### src/rtl/mips_pkg.sv
// Shared MIPS definitions: opcodes, widths, fetch payload and fetch status encoding.
package mips_pkg;

    localparam int unsigned INSTR_W = 32;
    localparam int unsigned ADDR_W  = 32;
    localparam int unsigned OP_W    = 6;

    localparam logic [OP_W-1:0] OP_ADD   = 6'b000000;
    localparam logic [OP_W-1:0] OP_SUB   = 6'b000001;
    localparam logic [OP_W-1:0] OP_AND   = 6'b000010;
    localparam logic [OP_W-1:0] OP_OR    = 6'b000011;
    localparam logic [OP_W-1:0] OP_SLT   = 6'b000100;
    localparam logic [OP_W-1:0] OP_MUL   = 6'b000101;
    localparam logic [OP_W-1:0] OP_LW    = 6'b001000;
    localparam logic [OP_W-1:0] OP_SW    = 6'b001001;
    localparam logic [OP_W-1:0] OP_ADDI  = 6'b001010;
    localparam logic [OP_W-1:0] OP_SUBI  = 6'b001011;
    localparam logic [OP_W-1:0] OP_SLTI  = 6'b001100;
    localparam logic [OP_W-1:0] OP_BNEQZ = 6'b001101;
    localparam logic [OP_W-1:0] OP_BEQZ  = 6'b001110;
    localparam logic [OP_W-1:0] OP_JUMP  = 6'b001111;
    localparam logic [OP_W-1:0] OP_HLT   = 6'b111111;

    // Entry handed to decode: instruction plus the address of the next word.
    typedef struct packed {
        logic [INSTR_W-1:0] ir;
        logic [ADDR_W-1:0]  pc;
    } fetch_entry_t;

    typedef enum logic [1:0] {
        FS_RUN,
        FS_FULL,
        FS_DRAIN,
        FS_HALT
    } fetch_state_e;

    function automatic logic is_hlt(input logic [INSTR_W-1:0] instr);
        return instr[INSTR_W-1 -: OP_W] == OP_HLT;
    endfunction

endpackage

### src/rtl/mips_fetch_unit_if.sv
// Fetch unit bundle: instruction memory request/response, decode handshake and redirect.
interface mips_fetch_unit_if;
    import mips_pkg::*;

    logic               imem_req_valid;
    logic               imem_req_ready;
    logic [ADDR_W-1:0]  imem_req_addr;
    logic               imem_rsp_valid;
    logic [INSTR_W-1:0] imem_rsp_data;
    logic               if_valid;
    logic               if_ready;
    logic [INSTR_W-1:0] if_ir;
    logic [ADDR_W-1:0]  if_pc;
    logic               redirect_valid;
    logic [ADDR_W-1:0]  redirect_pc;
    logic               halted;

    modport master (
        output imem_req_valid, imem_req_addr,
        input  imem_req_ready, imem_rsp_valid, imem_rsp_data,
        output if_valid, if_ir, if_pc,
        input  if_ready, redirect_valid, redirect_pc,
        output halted
    );

    modport slave (
        input  imem_req_valid, imem_req_addr,
        output imem_req_ready, imem_rsp_valid, imem_rsp_data,
        input  if_valid, if_ir, if_pc,
        output if_ready, redirect_valid, redirect_pc,
        input  halted
    );

endinterface

### src/rtl/mips_prefetch_fifo.sv
// Synchronous FIFO with flush and a registered head word; accepts push+pop while full.
module mips_prefetch_fifo #(
    parameter int unsigned WIDTH = 32,
    parameter int unsigned DEPTH = 4
) (
    input  logic                     clk,
    input  logic                     rst,
    input  logic                     flush,
    input  logic                     push,
    input  logic [WIDTH-1:0]         wdata,
    input  logic                     pop,
    output logic [WIDTH-1:0]         head,
    output logic [$clog2(DEPTH):0]   count,
    output logic                     full,
    output logic                     empty
);

    localparam int unsigned PTR_W = $clog2(DEPTH);
    localparam int unsigned CNT_W = PTR_W + 1;

    logic [WIDTH-1:0] mem [DEPTH];
    logic [PTR_W-1:0] rd_ptr;
    logic [PTR_W-1:0] wr_ptr;
    logic [PTR_W-1:0] rd_next;
    logic             do_pop;
    logic             do_push;

    assign full    = count == CNT_W'(DEPTH);
    assign empty   = count == '0;
    assign rd_next = rd_ptr + PTR_W'(1);
    assign do_pop  = pop && !empty;
    assign do_push = push && (!full || do_pop);

    always_ff @(posedge clk) begin
        if (do_push) begin
            mem[wr_ptr] <= wdata;
        end
    end

    // Head is refreshed from the incoming word or the next stored entry.
    always_ff @(posedge clk) begin
        if (rst || flush) begin
            rd_ptr <= '0;
            wr_ptr <= '0;
            count  <= '0;
            head   <= '0;
        end else begin
            if (do_push) begin
                wr_ptr <= wr_ptr + PTR_W'(1);
            end
            if (do_pop) begin
                rd_ptr <= rd_next;
            end
            count <= count + CNT_W'(do_push) - CNT_W'(do_pop);
            if (do_push && (empty || (count == CNT_W'(1) && do_pop))) begin
                head <= wdata;
            end else if (do_pop && count > CNT_W'(1)) begin
                head <= mem[rd_next];
            end
        end
    end

endmodule

### src/rtl/mips_fetch_unit.sv
// Instruction fetch: PC ownership, capped prefetch into a queue, redirect flush and HLT stop.
module mips_fetch_unit
    import mips_pkg::*;
#(
    parameter int unsigned DEPTH    = 4,
    parameter logic [31:0] RESET_PC = 32'h0
) (
    input  logic              clk1,
    input  logic              rst,
    mips_fetch_unit_if.master io
);

    localparam int unsigned CNT_W = $clog2(DEPTH) + 1;
    localparam int unsigned OCC_W = CNT_W + 1;

    fetch_state_e      state_q;
    fetch_state_e      state_n;
    logic [ADDR_W-1:0] pc_q;
    logic [ADDR_W-1:0] pc_n;
    logic [CNT_W-1:0]  outstanding_q;
    logic [CNT_W-1:0]  outstanding_n;
    logic [CNT_W-1:0]  drop_q;
    logic [CNT_W-1:0]  drop_n;
    logic [OCC_W-1:0]  occ_n;
    logic              cap_n;

    fetch_entry_t      q_wdata;
    fetch_entry_t      q_head;
    logic [CNT_W-1:0]  q_count;
    logic              q_full;
    logic              q_empty;
    logic [ADDR_W-1:0] a_head;
    logic [CNT_W-1:0]  a_count;
    logic              a_full;
    logic              a_empty;

    logic              halted;
    logic              occ_ok;
    logic              acc;
    logic              rsp;
    logic              deq;
    logic              drop;
    logic              enq;
    logic              hlt_enq;

    assign halted = state_q == FS_HALT;
    assign occ_ok = (OCC_W'(q_count) + OCC_W'(outstanding_q)) < OCC_W'(DEPTH);

    // The FIFO full terms are implied by occ_ok; they only guard against overflow.
    assign io.imem_req_valid = !rst && !halted && !io.redirect_valid && occ_ok && !q_full && !a_full;
    assign io.imem_req_addr  = pc_q;
    assign io.if_valid       = !q_empty;
    assign io.if_ir          = q_head.ir;
    assign io.if_pc          = q_head.pc;
    assign io.halted         = halted;

    assign acc     = io.imem_req_valid && io.imem_req_ready;
    assign rsp     = io.imem_rsp_valid;
    assign deq     = io.if_valid && io.if_ready;
    assign drop    = rsp && (io.redirect_valid || drop_q != '0);
    assign enq     = rsp && !drop && !a_empty;
    assign hlt_enq = enq && is_hlt(io.imem_rsp_data);

    assign q_wdata = '{ir: io.imem_rsp_data, pc: a_head + 32'd1};

    mips_prefetch_fifo #(
        .WIDTH ($bits(fetch_entry_t)),
        .DEPTH (DEPTH)
    ) u_entry_q (
        .clk   (clk1),
        .rst   (rst),
        .flush (io.redirect_valid),
        .push  (enq),
        .wdata (q_wdata),
        .pop   (deq),
        .head  (q_head),
        .count (q_count),
        .full  (q_full),
        .empty (q_empty)
    );

    mips_prefetch_fifo #(
        .WIDTH (ADDR_W),
        .DEPTH (DEPTH)
    ) u_addr_q (
        .clk   (clk1),
        .rst   (rst),
        .flush (io.redirect_valid),
        .push  (acc),
        .wdata (pc_q),
        .pop   (enq),
        .head  (a_head),
        .count (a_count),
        .full  (a_full),
        .empty (a_empty)
    );

    always_ff @(posedge clk1) begin
        if (rst) begin
            state_q       <= FS_RUN;
            pc_q          <= RESET_PC;
            outstanding_q <= '0;
            drop_q        <= '0;
        end else begin
            state_q       <= state_n;
            pc_q          <= pc_n;
            outstanding_q <= outstanding_n;
            drop_q        <= drop_n;
        end
    end

    // Next PC, in-flight bookkeeping and fetch status.
    always_comb begin
        pc_n          = pc_q;
        outstanding_n = outstanding_q + CNT_W'(acc) - CNT_W'(rsp);
        drop_n        = drop_q;
        state_n       = state_q;
        occ_n         = OCC_W'(q_count) + OCC_W'(enq) - OCC_W'(deq) + OCC_W'(outstanding_n);
        cap_n         = occ_n >= OCC_W'(DEPTH);

        if (acc) begin
            pc_n = pc_q + 32'd1;
        end
        if (io.redirect_valid) begin
            pc_n   = io.redirect_pc;
            drop_n = outstanding_n;
        end else if (rsp && drop_q != '0) begin
            drop_n = drop_q - CNT_W'(1);
        end

        if (io.redirect_valid) begin
            state_n = (drop_n != '0) ? FS_DRAIN : FS_RUN;
        end else if (hlt_enq) begin
            state_n = FS_HALT;
        end else begin
            case (state_q)
                FS_HALT: state_n = FS_HALT;
                default: state_n = (drop_n != '0) ? FS_DRAIN : (cap_n ? FS_FULL : FS_RUN);
            endcase
        end
    end

    // Every in-flight fetch is either stale (to be dropped) or paired with a recorded address.
    always_ff @(posedge clk1) begin
        if (!rst) begin
            assert (CNT_W'(drop_q + a_count) == outstanding_q);
        end
    end

endmodule
### src/flat_wrapper.sv
// flat-port wrapper written by rule: the top's interface ports become plain ports
module mips_fetch_unit_flat import mips_pkg::*;
#(
    parameter int unsigned DEPTH    = 4,
    parameter logic [31:0] RESET_PC = 32'h0
)
  (clk1, rst, io_imem_req_valid, io_imem_req_addr, io_imem_req_ready, io_imem_rsp_valid, io_imem_rsp_data, io_if_valid, io_if_ir, io_if_pc, io_if_ready, io_redirect_valid, io_redirect_pc, io_halted);
  mips_fetch_unit_if io_i ();
  input  logic clk1;
  input  logic rst;
  output wire logic [$bits(io_i.imem_req_valid)-1:0] io_imem_req_valid;
  output wire logic [$bits(io_i.imem_req_addr)-1:0] io_imem_req_addr;
  input wire logic [$bits(io_i.imem_req_ready)-1:0] io_imem_req_ready;
  input wire logic [$bits(io_i.imem_rsp_valid)-1:0] io_imem_rsp_valid;
  input wire logic [$bits(io_i.imem_rsp_data)-1:0] io_imem_rsp_data;
  output wire logic [$bits(io_i.if_valid)-1:0] io_if_valid;
  output wire logic [$bits(io_i.if_ir)-1:0] io_if_ir;
  output wire logic [$bits(io_i.if_pc)-1:0] io_if_pc;
  input wire logic [$bits(io_i.if_ready)-1:0] io_if_ready;
  input wire logic [$bits(io_i.redirect_valid)-1:0] io_redirect_valid;
  input wire logic [$bits(io_i.redirect_pc)-1:0] io_redirect_pc;
  output wire logic [$bits(io_i.halted)-1:0] io_halted;
  assign io_imem_req_valid = io_i.imem_req_valid;
  assign io_imem_req_addr = io_i.imem_req_addr;
  assign io_i.imem_req_ready = io_imem_req_ready;
  assign io_i.imem_rsp_valid = io_imem_rsp_valid;
  assign io_i.imem_rsp_data = io_imem_rsp_data;
  assign io_if_valid = io_i.if_valid;
  assign io_if_ir = io_i.if_ir;
  assign io_if_pc = io_i.if_pc;
  assign io_i.if_ready = io_if_ready;
  assign io_i.redirect_valid = io_redirect_valid;
  assign io_i.redirect_pc = io_redirect_pc;
  assign io_halted = io_i.halted;
  mips_fetch_unit #(.DEPTH(DEPTH), .RESET_PC(RESET_PC)) u_core (.clk1(clk1), .rst(rst), .io(io_i));
endmodule
### config.mk
export PLATFORM = asap7
export DESIGN_NAME = mips_fetch_unit_flat
export DESIGN_NICKNAME = d
export VERILOG_FILES = /design/src/rtl/mips_pkg.sv /design/src/rtl/mips_fetch_unit_if.sv /design/src/rtl/mips_prefetch_fifo.sv /design/src/rtl/mips_fetch_unit.sv /design/src/flat_wrapper.sv
export SDC_FILE = /design/constraint.sdc
export NUM_CORES = 1
export LEC_CHECK = 0
export ABC_AREA = 1
export BUFFER_PORTS_ARGS = -buffer_cell BUFx2_ASAP7_75t_R
export CORE_MARGIN = 1
export CORE_UTILIZATION = 45
export CORNER = TC
export DETAILED_ROUTE_END_ITERATION = 10
export PLACE_DENSITY = 0.76
export SETUP_SLACK_MARGIN = 2.0
export SLEW_MARGIN = 10
export SYNTH_ARGS = -nofsm -noshare
export SYNTH_HDL_FRONTEND = slang
export SYNTH_SLANG_ARGS = --single-unit
### constraint.sdc
# times in ps, capacitances in fF
create_clock -name clk1 -period 460 [get_ports clk1]
set_clock_uncertainty 20 [all_clocks]
set_input_delay 23 -clock clk1 [delete_from_list [all_inputs] [get_ports clk1]]
set_output_delay 23 -clock clk1 [all_outputs]
set_load 3 [all_outputs]
After elaboration in Yosys (flattened, before gate mapping) --
Memories as Yosys holds them, arrays and structs flattened. Index checks and enable logic that the tools add are counted.
Cells by class: add/sub/neg operators 17, muxes and demuxes 18, equal/unequal tests 6, reduce and logical (&&, ||, !) cells 43, order comparisons 4
Operators with widths (number):
- 2-to-1 mux 32 bit | 4
- 2-to-1 mux 64 bit | 2
- adder 32 x 1 -> 32 bit (second input constant) | 2
- logical AND 1 bit | 22
- 2-to-1 mux 2 bit | 5
- adder 3 x 1 -> 3 bit | 3
- subtractor 3 x 1 -> 3 bit | 3
- adder 2 x 1 -> 2 bit (second input constant) | 4
- zero test 1 bit | 8
- equality test 3 x 1 -> 1 bit (second input constant) | 2
- equality test 3 bit (second input constant) | 2
- equality test 6 bit (second input constant) | 1
- > comparator 3 x 1 -> 1 bit (second input constant) | 2
- zero test 3 bit | 2
- logical OR 1 bit | 6
- 2-to-1 mux 3 bit | 2
- nonzero test 2 bit | 3
- nonzero test 3 bit | 2
- 2-to-1 mux 1 bit | 5
- adder 3 x 1 -> 4 bit | 1
- adder 3 x 3 -> 4 bit | 1
- adder 4 x 3 -> 4 bit | 1
- greater-or-equal comparator 4 x 3 -> 1 bit (second input constant) | 1
- less-than comparator 4 x 3 -> 1 bit (second input constant) | 1
- other kinds (3) | 3
Storage, ports and cells: word-level logic and storage cells 102, input bits 70, memories 2, register bits 150, output and inout port bits 99, bits in writable memories 384
Memories:
- u_core.u_entry_q.mem | words 4, width 64, read ports 1, clocked after Yosys merged registers in 0, wr ports 1, RTL line mips_prefetch_fifo.sv:21 | logic [WIDTH-1:0] mem [DEPTH];
- u_core.u_addr_q.mem | words 4, width 32, read ports 1, clocked after Yosys merged registers in 0, wr ports 1, RTL line mips_prefetch_fifo.sv:21

Longest topological paths before layout --
Gate-level depths: netlist (run 1).
depth in word-level cells 17, mapped depth 15, mapped depth without buffers 13

Cells and area by module --
From an unflattened synthesis (run 1), not the netlist that was laid out.
Unflattened totals: cell total of the unflattened synthesis 3159, area total of the unflattened synthesis 410.864 um^2
Modules (own cells, without submodules):
- mips_prefetch_fifo at u_core.u_entry_q | times used 1, area an instance 236.560 um^2, seq. area each 95.353 um^2, cells each 1799
- mips_prefetch_fifo at u_core.u_addr_q | times used 1, area an instance 117.952 um^2, seq. area each 48.697 um^2, cells each 882
- mips_fetch_unit | times used 1, area an instance 56.352 um^2, seq. area each 11.664 um^2, cells each 478

Worst setup path after synthesis (run 1) --
Ideal clock, no wire load.
path kind flip-flop to flip-flop, start register u_core.u_entry_q.count[1], end register u_core.state_q[0], required time 419.1 ps, setup time 20.9 ps, arrival time 396.2 ps, setup slack 23.0 ps, stages on the path, launching flop included 16, path buffers 2, period minus slack after synthesis 437.0 ps, cells stage by stage DFFHQNx1 > BUFx3 > INVx1 > OA21x2 > NOR2x1 > AND3x1 > BUFx3 > NAND2x1 > FAx1 > XOR2x2 > XOR2x2 > AO21x1 > NAND2x1 > AOI21x1 > OAI21x1 > AOI21x1
On the way: cells in the longest elaborated chain, start to end 15, elaborated cells on any way between the ends 24, classes of those cells 6 x add/sub; 2 x order compare; 1 x eq/ne; 6 x mux; 9 x reduce/logical
Ends and longest elaborated chain:
- start, declared | RTL line mips_prefetch_fifo.sv:13 | output logic [$clog2(DEPTH):0] count,
- start signal, assigned | RTL line mips_prefetch_fifo.sv:54 | count <= count + CNT_W'(do_push) - CNT_W'(do_pop);
- adder 3 x 3 -> 4 bit | RTL line mips_fetch_unit.sv:47 | assign occ_ok = (OCC_W'(q_count) + OCC_W'(outstanding_q)) < OCC_W'(DEPTH);
- less-than comparator 4 x 3 -> 1 bit | RTL line mips_fetch_unit.sv:47
- logical AND 1 bit (3 in series) | RTL line mips_fetch_unit.sv:50 | assign io.imem_req_valid = !rst && !halted && !io.redirect_valid && occ_ok && !q_full && !a_full;
- logical AND 1 bit | RTL line mips_fetch_unit.sv:57 | assign acc = io.imem_req_valid && io.imem_req_ready;
- adder 3 x 1 -> 3 bit | RTL line mips_fetch_unit.sv:115 | outstanding_n = outstanding_q + CNT_W'(acc) - CNT_W'(rsp);
- subtractor 3 x 1 -> 3 bit | RTL line mips_fetch_unit.sv:115
- adder 4 x 3 -> 4 bit | RTL line mips_fetch_unit.sv:118 | occ_n = OCC_W'(q_count) + OCC_W'(enq) - OCC_W'(deq) + OCC_W'(outstanding_n);
- greater-or-equal comparator 4 x 3 -> 1 bit | RTL line mips_fetch_unit.sv:119 | cap_n = occ_n >= OCC_W'(DEPTH);
- 2-to-1 mux 1 bit | RTL line mips_fetch_unit.sv:138 | default: state_n = (drop_n != '0) ? FS_DRAIN : (cap_n ? FS_FULL : FS_RUN);
- 2-to-1 mux 2 bit * | RTL line mips_fetch_unit.sv:138
- 2-to-1 mux 2 bit * | RTL line mips_fetch_unit.sv:136 | case (state_q)
- 2-to-1 mux 2 bit * | RTL line mips_fetch_unit.sv:133 | end else if (hlt_enq) begin
- 2-to-1 mux 2 bit * | RTL line mips_fetch_unit.sv:131 | if (io.redirect_valid) begin
- end signal, assigned | RTL line mips_fetch_unit.sv:105 | state_q <= state_n;
- end, declared | RTL line mips_fetch_unit.sv:16 | fetch_state_e state_q;
Mark *: on every way between the ends. The rest lies on a longest branch, timed or not. A chain may end at the register's enable or synchronous reset.

Worst setup path after layout (run 1) --
start register u_core.drop_q[0], end memory u_core.u_entry_q.mem[1][48] (netlist bit)
On the way: cells in the longest elaborated chain, start to end 9
Ends and longest elaborated chain:
- start, declared | RTL line mips_fetch_unit.sv:22 | logic [CNT_W-1:0] drop_q;
- start signal, assigned | RTL line mips_fetch_unit.sv:108 | drop_q <= drop_n;
- nonzero test 3 bit | RTL line mips_fetch_unit.sv:60 | assign drop = rsp && (io.redirect_valid || drop_q != '0);
- logical OR 1 bit | RTL line mips_fetch_unit.sv:60
- logical AND 1 bit | RTL line mips_fetch_unit.sv:60
- zero test 1 bit | RTL line mips_fetch_unit.sv:61 | assign enq = rsp && !drop && !a_empty;
- logical AND 1 bit (2 in series) | RTL line mips_fetch_unit.sv:61
- logical AND 1 bit | RTL line mips_prefetch_fifo.sv:32 | assign do_push = push && (!full || do_pop);
- 2-to-1 mux 1 bit | RTL line mips_prefetch_fifo.sv:35 | if (do_push) begin
- 2-to-1 mux 1 bit (implied by the code) | RTL line mips_prefetch_fifo.sv:36 | mem[wr_ptr] <= wdata;
- end, declared | RTL line mips_prefetch_fifo.sv:21
Every way passes these cells.

==> results of run 1 <==
[logic make-up (layout without fill, tap and decap cells)]
kind of cell / after synthesis / after routing
buffers and inverters: 526 / 953
AND/OR/NAND/NOR: 811 / 811
flip-flops: 534 / 534
adder cells (fa/ha/maj): 3 / 3
XOR/XNOR: 42 / 42
AO/OA/AOI/OAI: 972 / 972
[layout make-up]
class	count	area, um^2	area share
timing repair buffer	576	44.4	0.106
clock buffer	44	11.9	0.0285
sequential	534	156	0.372
tap	266	7.76	0.0185
clock inverter	5	0.452	0.00108
multi-input combinational	1828	184	0.439
inverter	328	14.5	0.0347
[cells in the final DEF, fill, tap and decap left out, drive strengths merged, types with 54 or more instances in the layout]
cell    Yosys  final
BUF       198    620
DFFHQN    534    534
NOR2      478    478
AO21      388    388
INV       328    333
AOI21     160    160
OA21      146    146
NAND2     144    144
OR3        73     73
AO22       66     66
AND2       63     63
OAI21      57     57
OA211      54     54
[path summary, 6_finish.rpt]
kind,to,slack (ps),cells after the start
worst max-delay path,u_core.u_entry_q.mem[1][48]$_DFFE_PP_,8,9
worst min-delay path,u_core.outstanding_q[2]$_SDFF_PP0_,5,5
worst max register to register,u_core.u_entry_q.mem[1][48]$_DFFE_PP_,8,9
worst min register to register,u_core.u_entry_q.mem[0][24]$_DFFE_PP_,45,2
[power breakdown]
part / internal [mW] / switching [mW]
Combinational: 0.275 / 0.223
Clock: 0.552 / 0.481
Sequential: 1.62 / 0.104
[tightest hold or removal path: stages]
cell and delay (ps):
BUFx2 13, BUFx2 16, BUFx2 19, BUFx3 43, NOR2x1 23
[metal layers]
metal | vias up | global-route usage | wire length, um
M1 | 10334 | - | -
M2 | 14299 | 0.250 | 3170
M3 | 1481 | 0.219 | 4030
M4 | 124 | 0.0149 | 816
M5 | 0 | 0.0131 | 157
M6 | 0 | 0 | 0
M7 | - | 0 | 0
[registers in the layout, summed over array words and instances (netlist names), 3 cells and up]
signal,cells
u_core.u_addr_q.count,3
u_core.u_addr_q.mem,128
u_core.u_entry_q.count,3
u_core.u_addr_q.head,32
u_core.u_entry_q.head,64
u_core.outstanding_q,3
u_core.u_entry_q.mem,256
u_core.io.imem_req_addr,32
u_core.drop_q,3
[what timing repair did]
action / in CTS / in global routing
gates resized for setup: 0 / 4
hold endpoints to repair: 225 / 0
endpoints found under the setup margin: 0 / 31
hold buffers: 334 / 0
setup buffers: 0 / 2
==> reports/results.md, run 1 <==
| Result | Reported | Unit |
| --- | --- | --- |
| Result of the run | finished, final reports clean | - |
| Height of the die | 30.7 | um |
| Transition time of the tightest slew-check pin | 248 | ps |
| Final cell count without fillers | 3581 | - |
| Length of the first detailed-routing pass in iterations | 4 | - |
| Most frequent cells after synthesis | DFFHQNx1, NOR2x1, AO21x1, INVx1, AOI21x1 | - |
| Cell with the most instances on the worst path | AO21x1 | - |
| Area after detailed placement | 381 | um^2 |
| Critical path class | flip-flop to flip-flop | - |
| PwrDens | 7780 | nW/um^2 |
| Xor/xnor share of the synthesized area | 0.0181 | - |
| Final period util | 0.982 | - |
| Sort of element at the end of the critical path | flip-flop | - |
| Top achievable clock speed | 2210 | MHz |
| Post-synthesis sequential element count | 534 | - |
| Total buffers and inverters traversed by the critical path | 2 | - |
| Async SR Flop Fraction | 0 | - |
| Horiz. Die Dim | 30.7 | um |
| RSZ-0062 raised after global routing | no | - |
| Crit Path Max Fanout | 63 | - |
| Growth of design area from synthesis to finish | 12.7 | % |
| Yosys warnings | 1 | - |
| # port buffers | 168 | - |
| Initial Util | 0.452 | - |
| Num CTS Buffers | 28 | - |
| Stage delay of the slowest cell on the critical path | 62 | ps |
| Most used standard cell by instance count after synthesis | DFFHQNx1 | - |
| Worst setup margin | 8.20 | ps |
| Global-route wire length before repair | 12.6 | mm |
| Worst Setup Slack post-DPL | 34.0 | ps |
| Half-perimeter wire length of the detailed placement result | 5.28 | mm |
| Core box area | 821 | um^2 |
| Cell type with the highest aggregate area in the netlist | DFFHQNx1 | - |
| Post-DRT Antenna Nets | 0 | - |
| Insertion delay to the later sink of the worst-skew pair | 103 | ps |
| Crit path launch type | flip-flop | - |
| Static leakage power | 409 | nW |
| Clk sink count | 534 | - |
| VDD IR-drop max | 4.59 | mV |
| Routability cong. | 0.559 | - |
| Post-route DRC | 0 | - |
| Worst setup startpoint | u_core.drop_q[0]$_SDFF_PP0_ | - |
| Synth Net Count | 2960 | - |
| Gate Count Post-Synth | 2888 | - |
| Worst min-delay path class | primary input to flip-flop | - |
| Area enclosed by the die boundary | 944 | um^2 |
| Overflow after GRT | 0 | - |
| Kind of cell with the highest combined delay on the critical path | simple AND/OR/NAND/NOR gates | - |
| Final-layout fill cell count | 4003 | - |
| Worst hold margin | 5.22 | ps |
| Number of pins with negative max-slew slack in the final report | 0 | - |
| Flip-flop cell with the highest count after synthesis | DFFHQNx1 | - |
| Global router's overall resource usage | 0.103 | - |
| Pin count of the biggest net entering global routing | 71 | - |
| Dominant combinational cell family by area after synthesis | compound AO/OA/AOI/OAI gates | - |
| Fraction of layout instances using a drive strength above 1 | 0.290 | - |
| Top cells by area, synth | DFFHQNx1, NOR2x1, AO21x1 | - |
| Library cell used as clock root buffer | BUFx8 | - |
| Row cnt | 106 | - |
| Arrival time of the worst setup path | 523 | ps |
| Number of vias per cell | 7.33 | - |
| # IOs | 169 | - |
| Compound-cell area share of the yosys netlist | 0.279 | - |
| Clock tree from TritonCTS | built | - |
| Unique cell type count in the Yosys netlist | 42 | - |
| Mean area per synthesized cell | 0.129 | um^2 |
| Reg-to-reg critical path startpoint | u_core.drop_q[0]$_SDFF_PP0_ | - |
| Wire length per cell | 2.28 | um |
| Final core occ | 0.510 | - |
| Area fraction in and, or, nand and nor cells after synthesis | 0.196 | - |
| Slew Limit Headroom | 0.226 | - |
| Number of diodes added for antenna fixing | 0 | - |
| Number of cells after detailed placement | 3196 | - |
| Number of global-route vias before repair | 23536 | - |
| Clk slew on worst S/H paths | 17 | ps |
| Overall Power | 3.26 | mW |
| Netlist area before placement | 371 | um^2 |
| Final critical delay including setup and external delays | 452 | ps |
| Worst Path Required | 531 | ps |
| Overall via count from detail_route | 26238 | - |
| Series of cell instances along the critical path | NAND2x1 > OR3x1 > AO21x1 > OR3x2 > NOR2x2 > BUFx10 > NOR2x1 > AO21x1 > BUFx2 | - |
| Cell with the biggest individual delay on the critical path | DFFHQNx1 | - |
| Seq/Total Area, Yosys | 0.419 | - |
| Final-stage net count | 3368 | - |
| Setup violators final | 0 | - |
| Final wirelength | 8.17 | mm |
| Post-synthesis adder-cell area fraction | 0.00145 | - |
| Htree depth | 1 | - |
| Post-route design area | 418 | um^2 |
| Bufs on Longest Clock Path | 3 | - |
| MaxCap Viol Count | 0 | - |
| Count of routing violations after the opening detailed-route iteration | 570 | - |
| Setup TNS | 0 | ps |
| Min-delay src | rst | - |
| Endpoints failing hold | 0 | - |
| Area share of the largest cell type after synthesis | 0.419 | - |
(Power assumes the default switching activity.)
==> run 2, diff against run 1 <==
Settings changed: ABC_AREA 1 to default, CORE_MARGIN 1 to 0.75.
==> reports/results.md, run 2 <==
| Result | Reported | Unit | Change |
| --- | --- | --- | --- |
| Core box area | 811 | um^2 | was 821 um^2 |
| Insertion delay to the later sink of the worst-skew pair | 106 | ps | was 103 ps |
| Most used cells in the layout excluding fill and tap cells | DFFHQNx1, BUFx2, NAND2x1 | - | was DFFHQNx1, BUFx2, NOR2x1 |
| Library cell used as clock root buffer | BUFx8 | - | unchanged |
| Reg-to-reg critical path startpoint | u_core.outstanding_q[2]$_SDFF_PP0_ | - | was u_core.drop_q[0]$_SDFF_PP0_ |
| Netlist area before placement | 370 | um^2 | was 371 um^2 |
| Most frequent cells after synthesis | DFFHQNx1, NAND2x1, AO21x1, INVx1, OA21x2 | - | was DFFHQNx1, NOR2x1, AO21x1, INVx1, AOI21x1 |
| Number of pins with negative max-slew slack in the final report | 0 | - | unchanged |
| Horiz. Die Dim | 30.2 | um | was 30.7 um |
| Pin count of the biggest net entering global routing | 106 | - | was 71 |
| Fraction of layout instances using a drive strength above 1 | 0.414 | - | was 0.290 |
| Final-stage net count | 3345 | - | was 3368 |
| Area enclosed by the die boundary | 910 | um^2 | was 944 um^2 |
| Overall Power | 3.19 | mW | was 3.26 mW |
| Worst hold margin | 3.96 | ps | was 5.22 ps |
| Yosys warnings | 1 | - | unchanged |
| Global router's overall resource usage | 0.106 | - | was 0.103 |
| Resized Gates After CTS | 0 | - | unchanged |
| Number of cells after detailed placement | 3157 | - | was 3196 |
| Final wirelength | 8.11 | mm | was 8.17 mm |
| Wire length per cell | 2.28 | um | about the same |
| Setup violators final | 0 | - | unchanged |
| Routability cong. | 0.572 | - | was 0.559 |
| Length of the first detailed-routing pass in iterations | 4 | - | unchanged |
| Worst Path Required | 525 | ps | was 531 ps |
| Count of routing violations after the opening detailed-route iteration | 686 | - | was 570 |
| Most used standard cell by instance count after synthesis | DFFHQNx1 | - | unchanged |
| VDD IR-drop max | 5.02 | mV | was 4.59 mV |
| Synth Net Count | 2972 | - | was 2960 |
| Clk sink count | 534 | - | unchanged |
| Overall via count from detail_route | 26617 | - | was 26238 |
| Flip-flop cell with the highest count after synthesis | DFFHQNx1 | - | unchanged |
| MaxCap Viol Count | 0 | - | unchanged |
| Row cnt | 105 | - | was 106 |
| Final critical delay including setup and external delays | 443 | ps | was 452 ps |
| Worst min-delay path class | primary input to flip-flop | - | unchanged |
| Area share of the largest cell type after synthesis | 0.421 | - | was 0.419 |
| Seq/Total Area, Yosys | 0.421 | - | was 0.419 |
| Top achievable clock speed | 2250 | MHz | was 2210 MHz |
| Critical path class | flip-flop to flip-flop | - | unchanged |
| Worst setup margin | 16.5 | ps | was 8.20 ps |
| Final cell count without fillers | 3559 | - | was 3581 |
| Growth of design area from synthesis to finish | 12.9 | % | was 12.7% |
| Number of vias per cell | 7.48 | - | was 7.33 |
| Half-perimeter wire length of the detailed placement result | 5.04 | mm | was 5.28 mm |
| Arrival time of the worst setup path | 509 | ps | was 523 ps |
| Setup TNS | 0 | ps | unchanged |
| Biggest register | u_core.u_entry_q.mem | - | unchanged |
| PwrDens | 7650 | nW/um^2 | was 7780 nW/um^2 |
| Mean area per synthesized cell | 0.127 | um^2 | was 0.129 um^2 |
| Static leakage power | 436 | nW | was 409 nW |
| Clk slew on worst S/H paths | 17 | ps | about the same |
| # port buffers | 168 | - | unchanged |
| Largest regs | u_core.u_entry_q.mem: 256 flops, u_core.u_addr_q.mem: 128 flops, u_core.u_entry_q.head: 64 flops | - | unchanged |
| Sort of element at the end of the critical path | flip-flop | - | unchanged |
| Top cells by area, synth | DFFHQNx1, NAND2x1, AO21x1 | - | was DFFHQNx1, NOR2x1, AO21x1 |
| Slew Limit Headroom | 0.211 | - | was 0.226 |
| Result of the run | finished, final reports clean | - | unchanged |
| Cell type with the highest aggregate area in the netlist | DFFHQNx1 | - | unchanged |
| Crit Path Max Fanout | 24 | - | was 63 |
| Overflow after GRT | 0 | - | unchanged |
| Final period util | 0.964 | - | was 0.982 |
| Unique cell type count in the Yosys netlist | 41 | - | was 42 |
| Bufs on Longest Clock Path | 3 | - | unchanged |
| # IOs | 169 | - | unchanged |
| Min-delay src | io_redirect_pc[8] | - | was rst |
| Htree depth | 1 | - | unchanged |
| Endpoints failing hold | 0 | - | unchanged |
| Post-DRT Antenna Nets | 0 | - | unchanged |
| Number of diodes added for antenna fixing | 0 | - | unchanged |
| Number of flip-flops in the largest register | 256 | - | unchanged |
| Global-route wire length before repair | 12.6 | mm | about the same |
| Initial Util | 0.456 | - | was 0.452 |
| Async SR Flop Fraction | 0 | - | unchanged |
| Flop-to-flop setup slack | 17 | ps | was 8 ps |
| Height of the die | 30.2 | um | was 30.7 um |
| Gate Count Post-Synth | 2900 | - | was 2888 |
| Post-route DRC | 0 | - | unchanged |
| Clock tree from TritonCTS | built | - | unchanged |
| Worst Setup Slack post-DPL | 20.2 | ps | was 34.0 ps |
| RSZ-0062 raised after global routing | no | - | unchanged |
| Crit path launch type | flip-flop | - | unchanged |
| Setup bufs post-CTS | 0 | - | unchanged |
| Most frequent standard cell in the layout excluding fill and tap cells | DFFHQNx1 | - | unchanged |
| Num CTS Buffers | 29 | - | was 28 |
| Worst setup startpoint | u_core.outstanding_q[2]$_SDFF_PP0_ | - | was u_core.drop_q[0]$_SDFF_PP0_ |
| Number of global-route vias before repair | 23677 | - | was 23536 |
| Transition time of the tightest slew-check pin | 252 | ps | was 248 ps |
| Post-synthesis sequential element count | 534 | - | unchanged |
run 2: final cells by class:
type	count	area, um^2
Tap cell	263	7.67
Fill cell	3933	394
Clock buffer	43	12.1
Timing Repair Buffer	570	43.6
Clock inverter	11	1.57
Multi-Input combinational cell	1867	185
Sequential cell	534	156
Inverter	271	11.9
run 2: logic make-up (layout without fill, tap and decap cells):
group                    Yosys count  after routing  synth area share
adder cells (fa/ha/maj)            2              2           0.00110
AND/OR/NAND/NOR                  894            894             0.215
buffers and inverters            499            895            0.0790
flip-flops                       534            534             0.421
AO/OA/AOI/OAI                    930            930             0.266
XOR/XNOR                          41             41            0.0179
run 2: critical path: stages (launching register included):
cell,delay (ps)
DFFHQNx1,58
OA211x2,36
AND3x1,42
AND3x2,38
BUFx3,41
XNOR2x2,48
OR2x2,27
FAx1,25
XNOR2x2,41
XNOR2x2,28
AND2x2,19
run 2: path summary, 6_finish.rpt:
| kind | endpoint | depth (start not counted) |
|---|---|---|
| worst max-delay path | u_core.u_addr_q.count[2]$_SDFF_PP0_ | 10 |
| worst min-delay path | u_core.io.imem_req_addr[8]$_SDFFE_PP0P_ | 8 |
| worst max register to register | u_core.u_addr_q.count[2]$_SDFF_PP0_ | 10 |
| worst min register to register | u_core.u_entry_q.head[4]$_SDFFE_PP0P_ | 1 |
run 2: power breakdown:
group	leakage, nW	internal [mW]	switching, mW
Combinational	299	0.252	0.205
Sequential	116	1.59	0.0699
Clock	20.5	0.575	0.506
run 2: repair_timing:
| item | in CTS | in global routing |
|---|---|---|
| hold buffers | 348 | 0 |
| hold endpoints to repair | 213 | 0 |
| endpoints found under the setup margin | 0 | 0 |
run 2: through the flow:
step	area [um^2]	utilization
floorplan	370	-
global placement	378	0.466
detailed placement	378	0.466
CTS	417	0.514
global route	417	0.514
finish	417	0.514
run 2: per-layer routing:
layer	track usage	vias up	routed length [um]
M3	0.221	1484	3980
M6	0	0	0
M7	0	-	0
M1	-	10447	-
M2	0.264	14542	3210
M4	0.0157	144	790
M5	0.0116	0	133
==> run 3, diff against run 2 <==
Settings changed: CORE_MARGIN 0.75 to 1.2, CORE_UTILIZATION 45 to 40, PLACE_DENSITY 0.76 to 0.7.
==> reports/results.md, run 3 (synthesis results as in run 2) <==
| Result | Reported | Unit | Change |
| --- | --- | --- | --- |
| Fraction of layout instances using a drive strength above 1 | 0.414 | - | about the same |
| Height of the die | 32.8 | um | was 30.2 um |
| Area enclosed by the die boundary | 1080 | um^2 | was 910 um^2 |
| Crit path launch type | flip-flop | - | unchanged |
| Number of vias per cell | 7.43 | - | was 7.48 |
| Transition time of the tightest slew-check pin | 284 | ps | was 252 ps |
| Flop-to-flop setup slack | 9 | ps | was 17 ps |
| Initial Util | 0.403 | - | was 0.456 |
| Reg-to-reg critical path startpoint | u_core.drop_q[0]$_SDFF_PP0_ | - | was u_core.outstanding_q[2]$_SDFF_PP0_ |
| Count of routing violations after the opening detailed-route iteration | 606 | - | was 686 |
| PwrDens | 7530 | nW/um^2 | was 7650 nW/um^2 |
| Number of diodes added for antenna fixing | 0 | - | unchanged |
| # port buffers | 168 | - | unchanged |
| Bufs on Longest Clock Path | 3 | - | unchanged |
| Insertion delay to the later sink of the worst-skew pair | 105 | ps | was 106 ps |
| Final wirelength | 8.37 | mm | was 8.11 mm |
| Number of global-route vias before repair | 23375 | - | was 23677 |
| Cell with the most instances on the worst path | AND3x1 | - | was XNOR2x2 |
| Post-route DRC | 0 | - | unchanged |
| Overall via count from detail_route | 26576 | - | was 26617 |
| Library cell used as clock root buffer | BUFx8 | - | unchanged |
| Worst hold stages | 7 | - | was 8 |
| Worst setup startpoint | u_core.drop_q[0]$_SDFF_PP0_ | - | was u_core.outstanding_q[2]$_SDFF_PP0_ |
| MaxCap Viol Count | 0 | - | unchanged |
| Final period util | 0.980 | - | was 0.964 |
| Global-route wire length before repair | 12.8 | mm | was 12.6 mm |
| Horiz. Die Dim | 32.8 | um | was 30.2 um |
| Largest regs | u_core.u_entry_q.mem: 256 flops, u_core.u_addr_q.mem: 128 flops, u_core.u_entry_q.head: 64 flops | - | unchanged |
| Biggest register | u_core.u_entry_q.mem | - | unchanged |
| Sort of element at the end of the critical path | flip-flop | - | unchanged |
| Number of flip-flops in the largest register | 256 | - | unchanged |
| # IOs | 169 | - | unchanged |
| Length of the first detailed-routing pass in iterations | 4 | - | unchanged |
| Setup TNS | 0 | ps | unchanged |
| Wire length per cell | 2.34 | um | was 2.28 um |
| Hold-fix buffers, CTS | 351 | - | was 348 |
| Slew Limit Headroom | 0.113 | - | was 0.211 |
| Post-DRT Antenna Nets | 0 | - | unchanged |
| Growth of design area from synthesis to finish | 12.9 | % | about the same |
| Reg2reg end | u_core.u_entry_q.mem[1][43]$_DFFE_PP_ | - | was u_core.u_addr_q.count[2]$_SDFF_PP0_ |
| Final-layout fill cell count | 4460 | - | was 3933 |
| Endpoints failing hold | 0 | - | unchanged |
| Worst min-delay path class | primary input to flip-flop | - | unchanged |
| Most used cells in the layout excluding fill and tap cells | DFFHQNx1, BUFx2, NAND2x1 | - | unchanged |
| Overflow after GRT | 0 | - | unchanged |
| Pin count of the biggest net entering global routing | 123 | - | was 106 |
| Total buffers and inverters traversed by the critical path | 3 | - | was 1 |
| Critical Path Sink | u_core.u_entry_q.mem[1][43]$_DFFE_PP_ | - | was u_core.u_addr_q.count[2]$_SDFF_PP0_ |
| Final core occ | 0.455 | - | was 0.514 |
| Stage delay of the slowest cell on the critical path | 70 | ps | was 58 ps |
| Core box area | 918 | um^2 | was 811 um^2 |
| Crit Path Max Fanout | 48 | - | was 24 |
| Worst Path Required | 531 | ps | was 525 ps |
| Num CTS Buffers | 30 | - | was 29 |
| Most frequent standard cell in the layout excluding fill and tap cells | DFFHQNx1 | - | unchanged |
| Clock tree from TritonCTS | built | - | unchanged |
| Arrival time of the worst setup path | 522 | ps | was 509 ps |
| Htree depth | 1 | - | unchanged |
| Static leakage power | 436 | nW | about the same |
| Count of cell instances traversed by the critical path | 9 | - | was 10 |
| Row cnt | 112 | - | was 105 |
| Kind of cell with the highest combined delay on the critical path | simple AND/OR/NAND/NOR gates | - | unchanged |
| RSZ-0062 raised after global routing | no | - | unchanged |
| Clk slew on worst S/H paths | 18 | ps | was 17 ps |
| Final critical delay including setup and external delays | 451 | ps | was 443 ps |
| Global router's overall resource usage | 0.0909 | - | was 0.106 |
| Critical path class | flip-flop to flip-flop | - | unchanged |
| Cell with the biggest individual delay on the critical path | DFFHQNx1 | - | unchanged |
| Clk sink count | 534 | - | unchanged |
| Setup violators final | 0 | - | unchanged |
| Number of pins with negative max-slew slack in the final report | 0 | - | unchanged |
| Half-perimeter wire length of the detailed placement result | 5.20 | mm | was 5.04 mm |
| Result of the run | finished, final reports clean | - | unchanged |
| Top achievable clock speed | 2220 | MHz | was 2250 MHz |
| VDD IR-drop max | 3.62 | mV | was 5.02 mV |
| Final-stage net count | 3352 | - | was 3345 |
| Series of cell instances along the critical path | AND4x2 > AND3x1 > BUFx3 > AND2x2 > AND3x1 > BUFx6f > NOR2x1 > AO21x1 > BUFx2 | - | was OA211x2 > AND3x1 > AND3x2 > BUFx3 > XNOR2x2 > OR2x2 > FAx1 > XNOR2x2 > XNOR2x2 > AND2x2 |
| Count of cells along the worst register-to-register path | 9 | - | was 10 |
| Setup bufs post-CTS | 0 | - | unchanged |
| Resized Gates After CTS | 0 | - | unchanged |
| Routability cong. | 0.582 | - | was 0.572 |
-- run 3: worst min path at each step --
stage                       start                                       end
2_1_floorplan  io_redirect_pc[15]  u_core.io.imem_req_addr[15]$_SDFFE_PP0P_
3_3_place_gp   io_redirect_pc[17]  u_core.io.imem_req_addr[17]$_SDFFE_PP0P_
3_5_place_dp   io_redirect_pc[17]  u_core.io.imem_req_addr[17]$_SDFFE_PP0P_
4_1_cts        io_redirect_pc[25]  u_core.io.imem_req_addr[25]$_SDFFE_PP0P_
5_1_grt        io_redirect_pc[23]  u_core.io.imem_req_addr[23]$_SDFFE_PP0P_
6_report       io_redirect_pc[23]  u_core.io.imem_req_addr[23]$_SDFFE_PP0P_
-- run 3: where the power goes --
group | total (mW) | switching (mW) | leakage [nW] | internal (mW)
Sequential | 1.66 | 0.0681 | 116 | 1.59
Clock | 1.03 | 0.484 | 18.9 | 0.544
Combinational | 0.458 | 0.205 | 300 | 0.253
Total | 3.14 | 0.756 | 436 | 2.39
-- run 3: worst register-to-register path, stage by stage, from the launching register on --
cell and delay [ps]:
DFFHQNx1 70, AND4x2 54, AND3x1 48, BUFx3 35, AND2x2 32, AND3x1 36, BUFx6f 34, NOR2x1 64
AO21x1 28, BUFx2 20
-- run 3: cell type report --
class,count,area (um^2),share of cell area
clock buffers,46,11.9,0.0285
inverters,271,11.9,0.0285
well taps,281,8.19,0.0196
flip-flops and latches,534,156,0.373
clock inverters,4,0.642,0.00154
multi-input cells,1867,185,0.443
repair buffers,576,44.2,0.106
-- run 3: metal layers --
metal  track usage  wire length (um)  vias up
M7               0                 0        -
M1               -                 -    10454
M2           0.228              3450    14631
M5          0.0128               186        0
M6               0                 0        0
M4          0.0151               713      142
M3           0.185              4020     1349
-- run 3: per-stage QoR --
stage | hold slack [ps] | worst slack (ps) | power (mW) | cell area, um^2 | std cells
2_1_floorplan | 9.95 | 2.17 | 2.05 | 370 | 2900
3_3_place_gp | 30.8 | 35.8 | 2.11 | 379 | 3178
3_5_place_dp | 30.3 | 33.5 | 2.11 | 379 | 3178
4_1_cts | 0.146 | 26.4 | 3.15 | 417 | 3579
5_1_grt | 2.55 | 2.51 | 3.22 | 417 | 3579
6_report | 6.81 | 9.14 | 3.14 | 417 | 3579
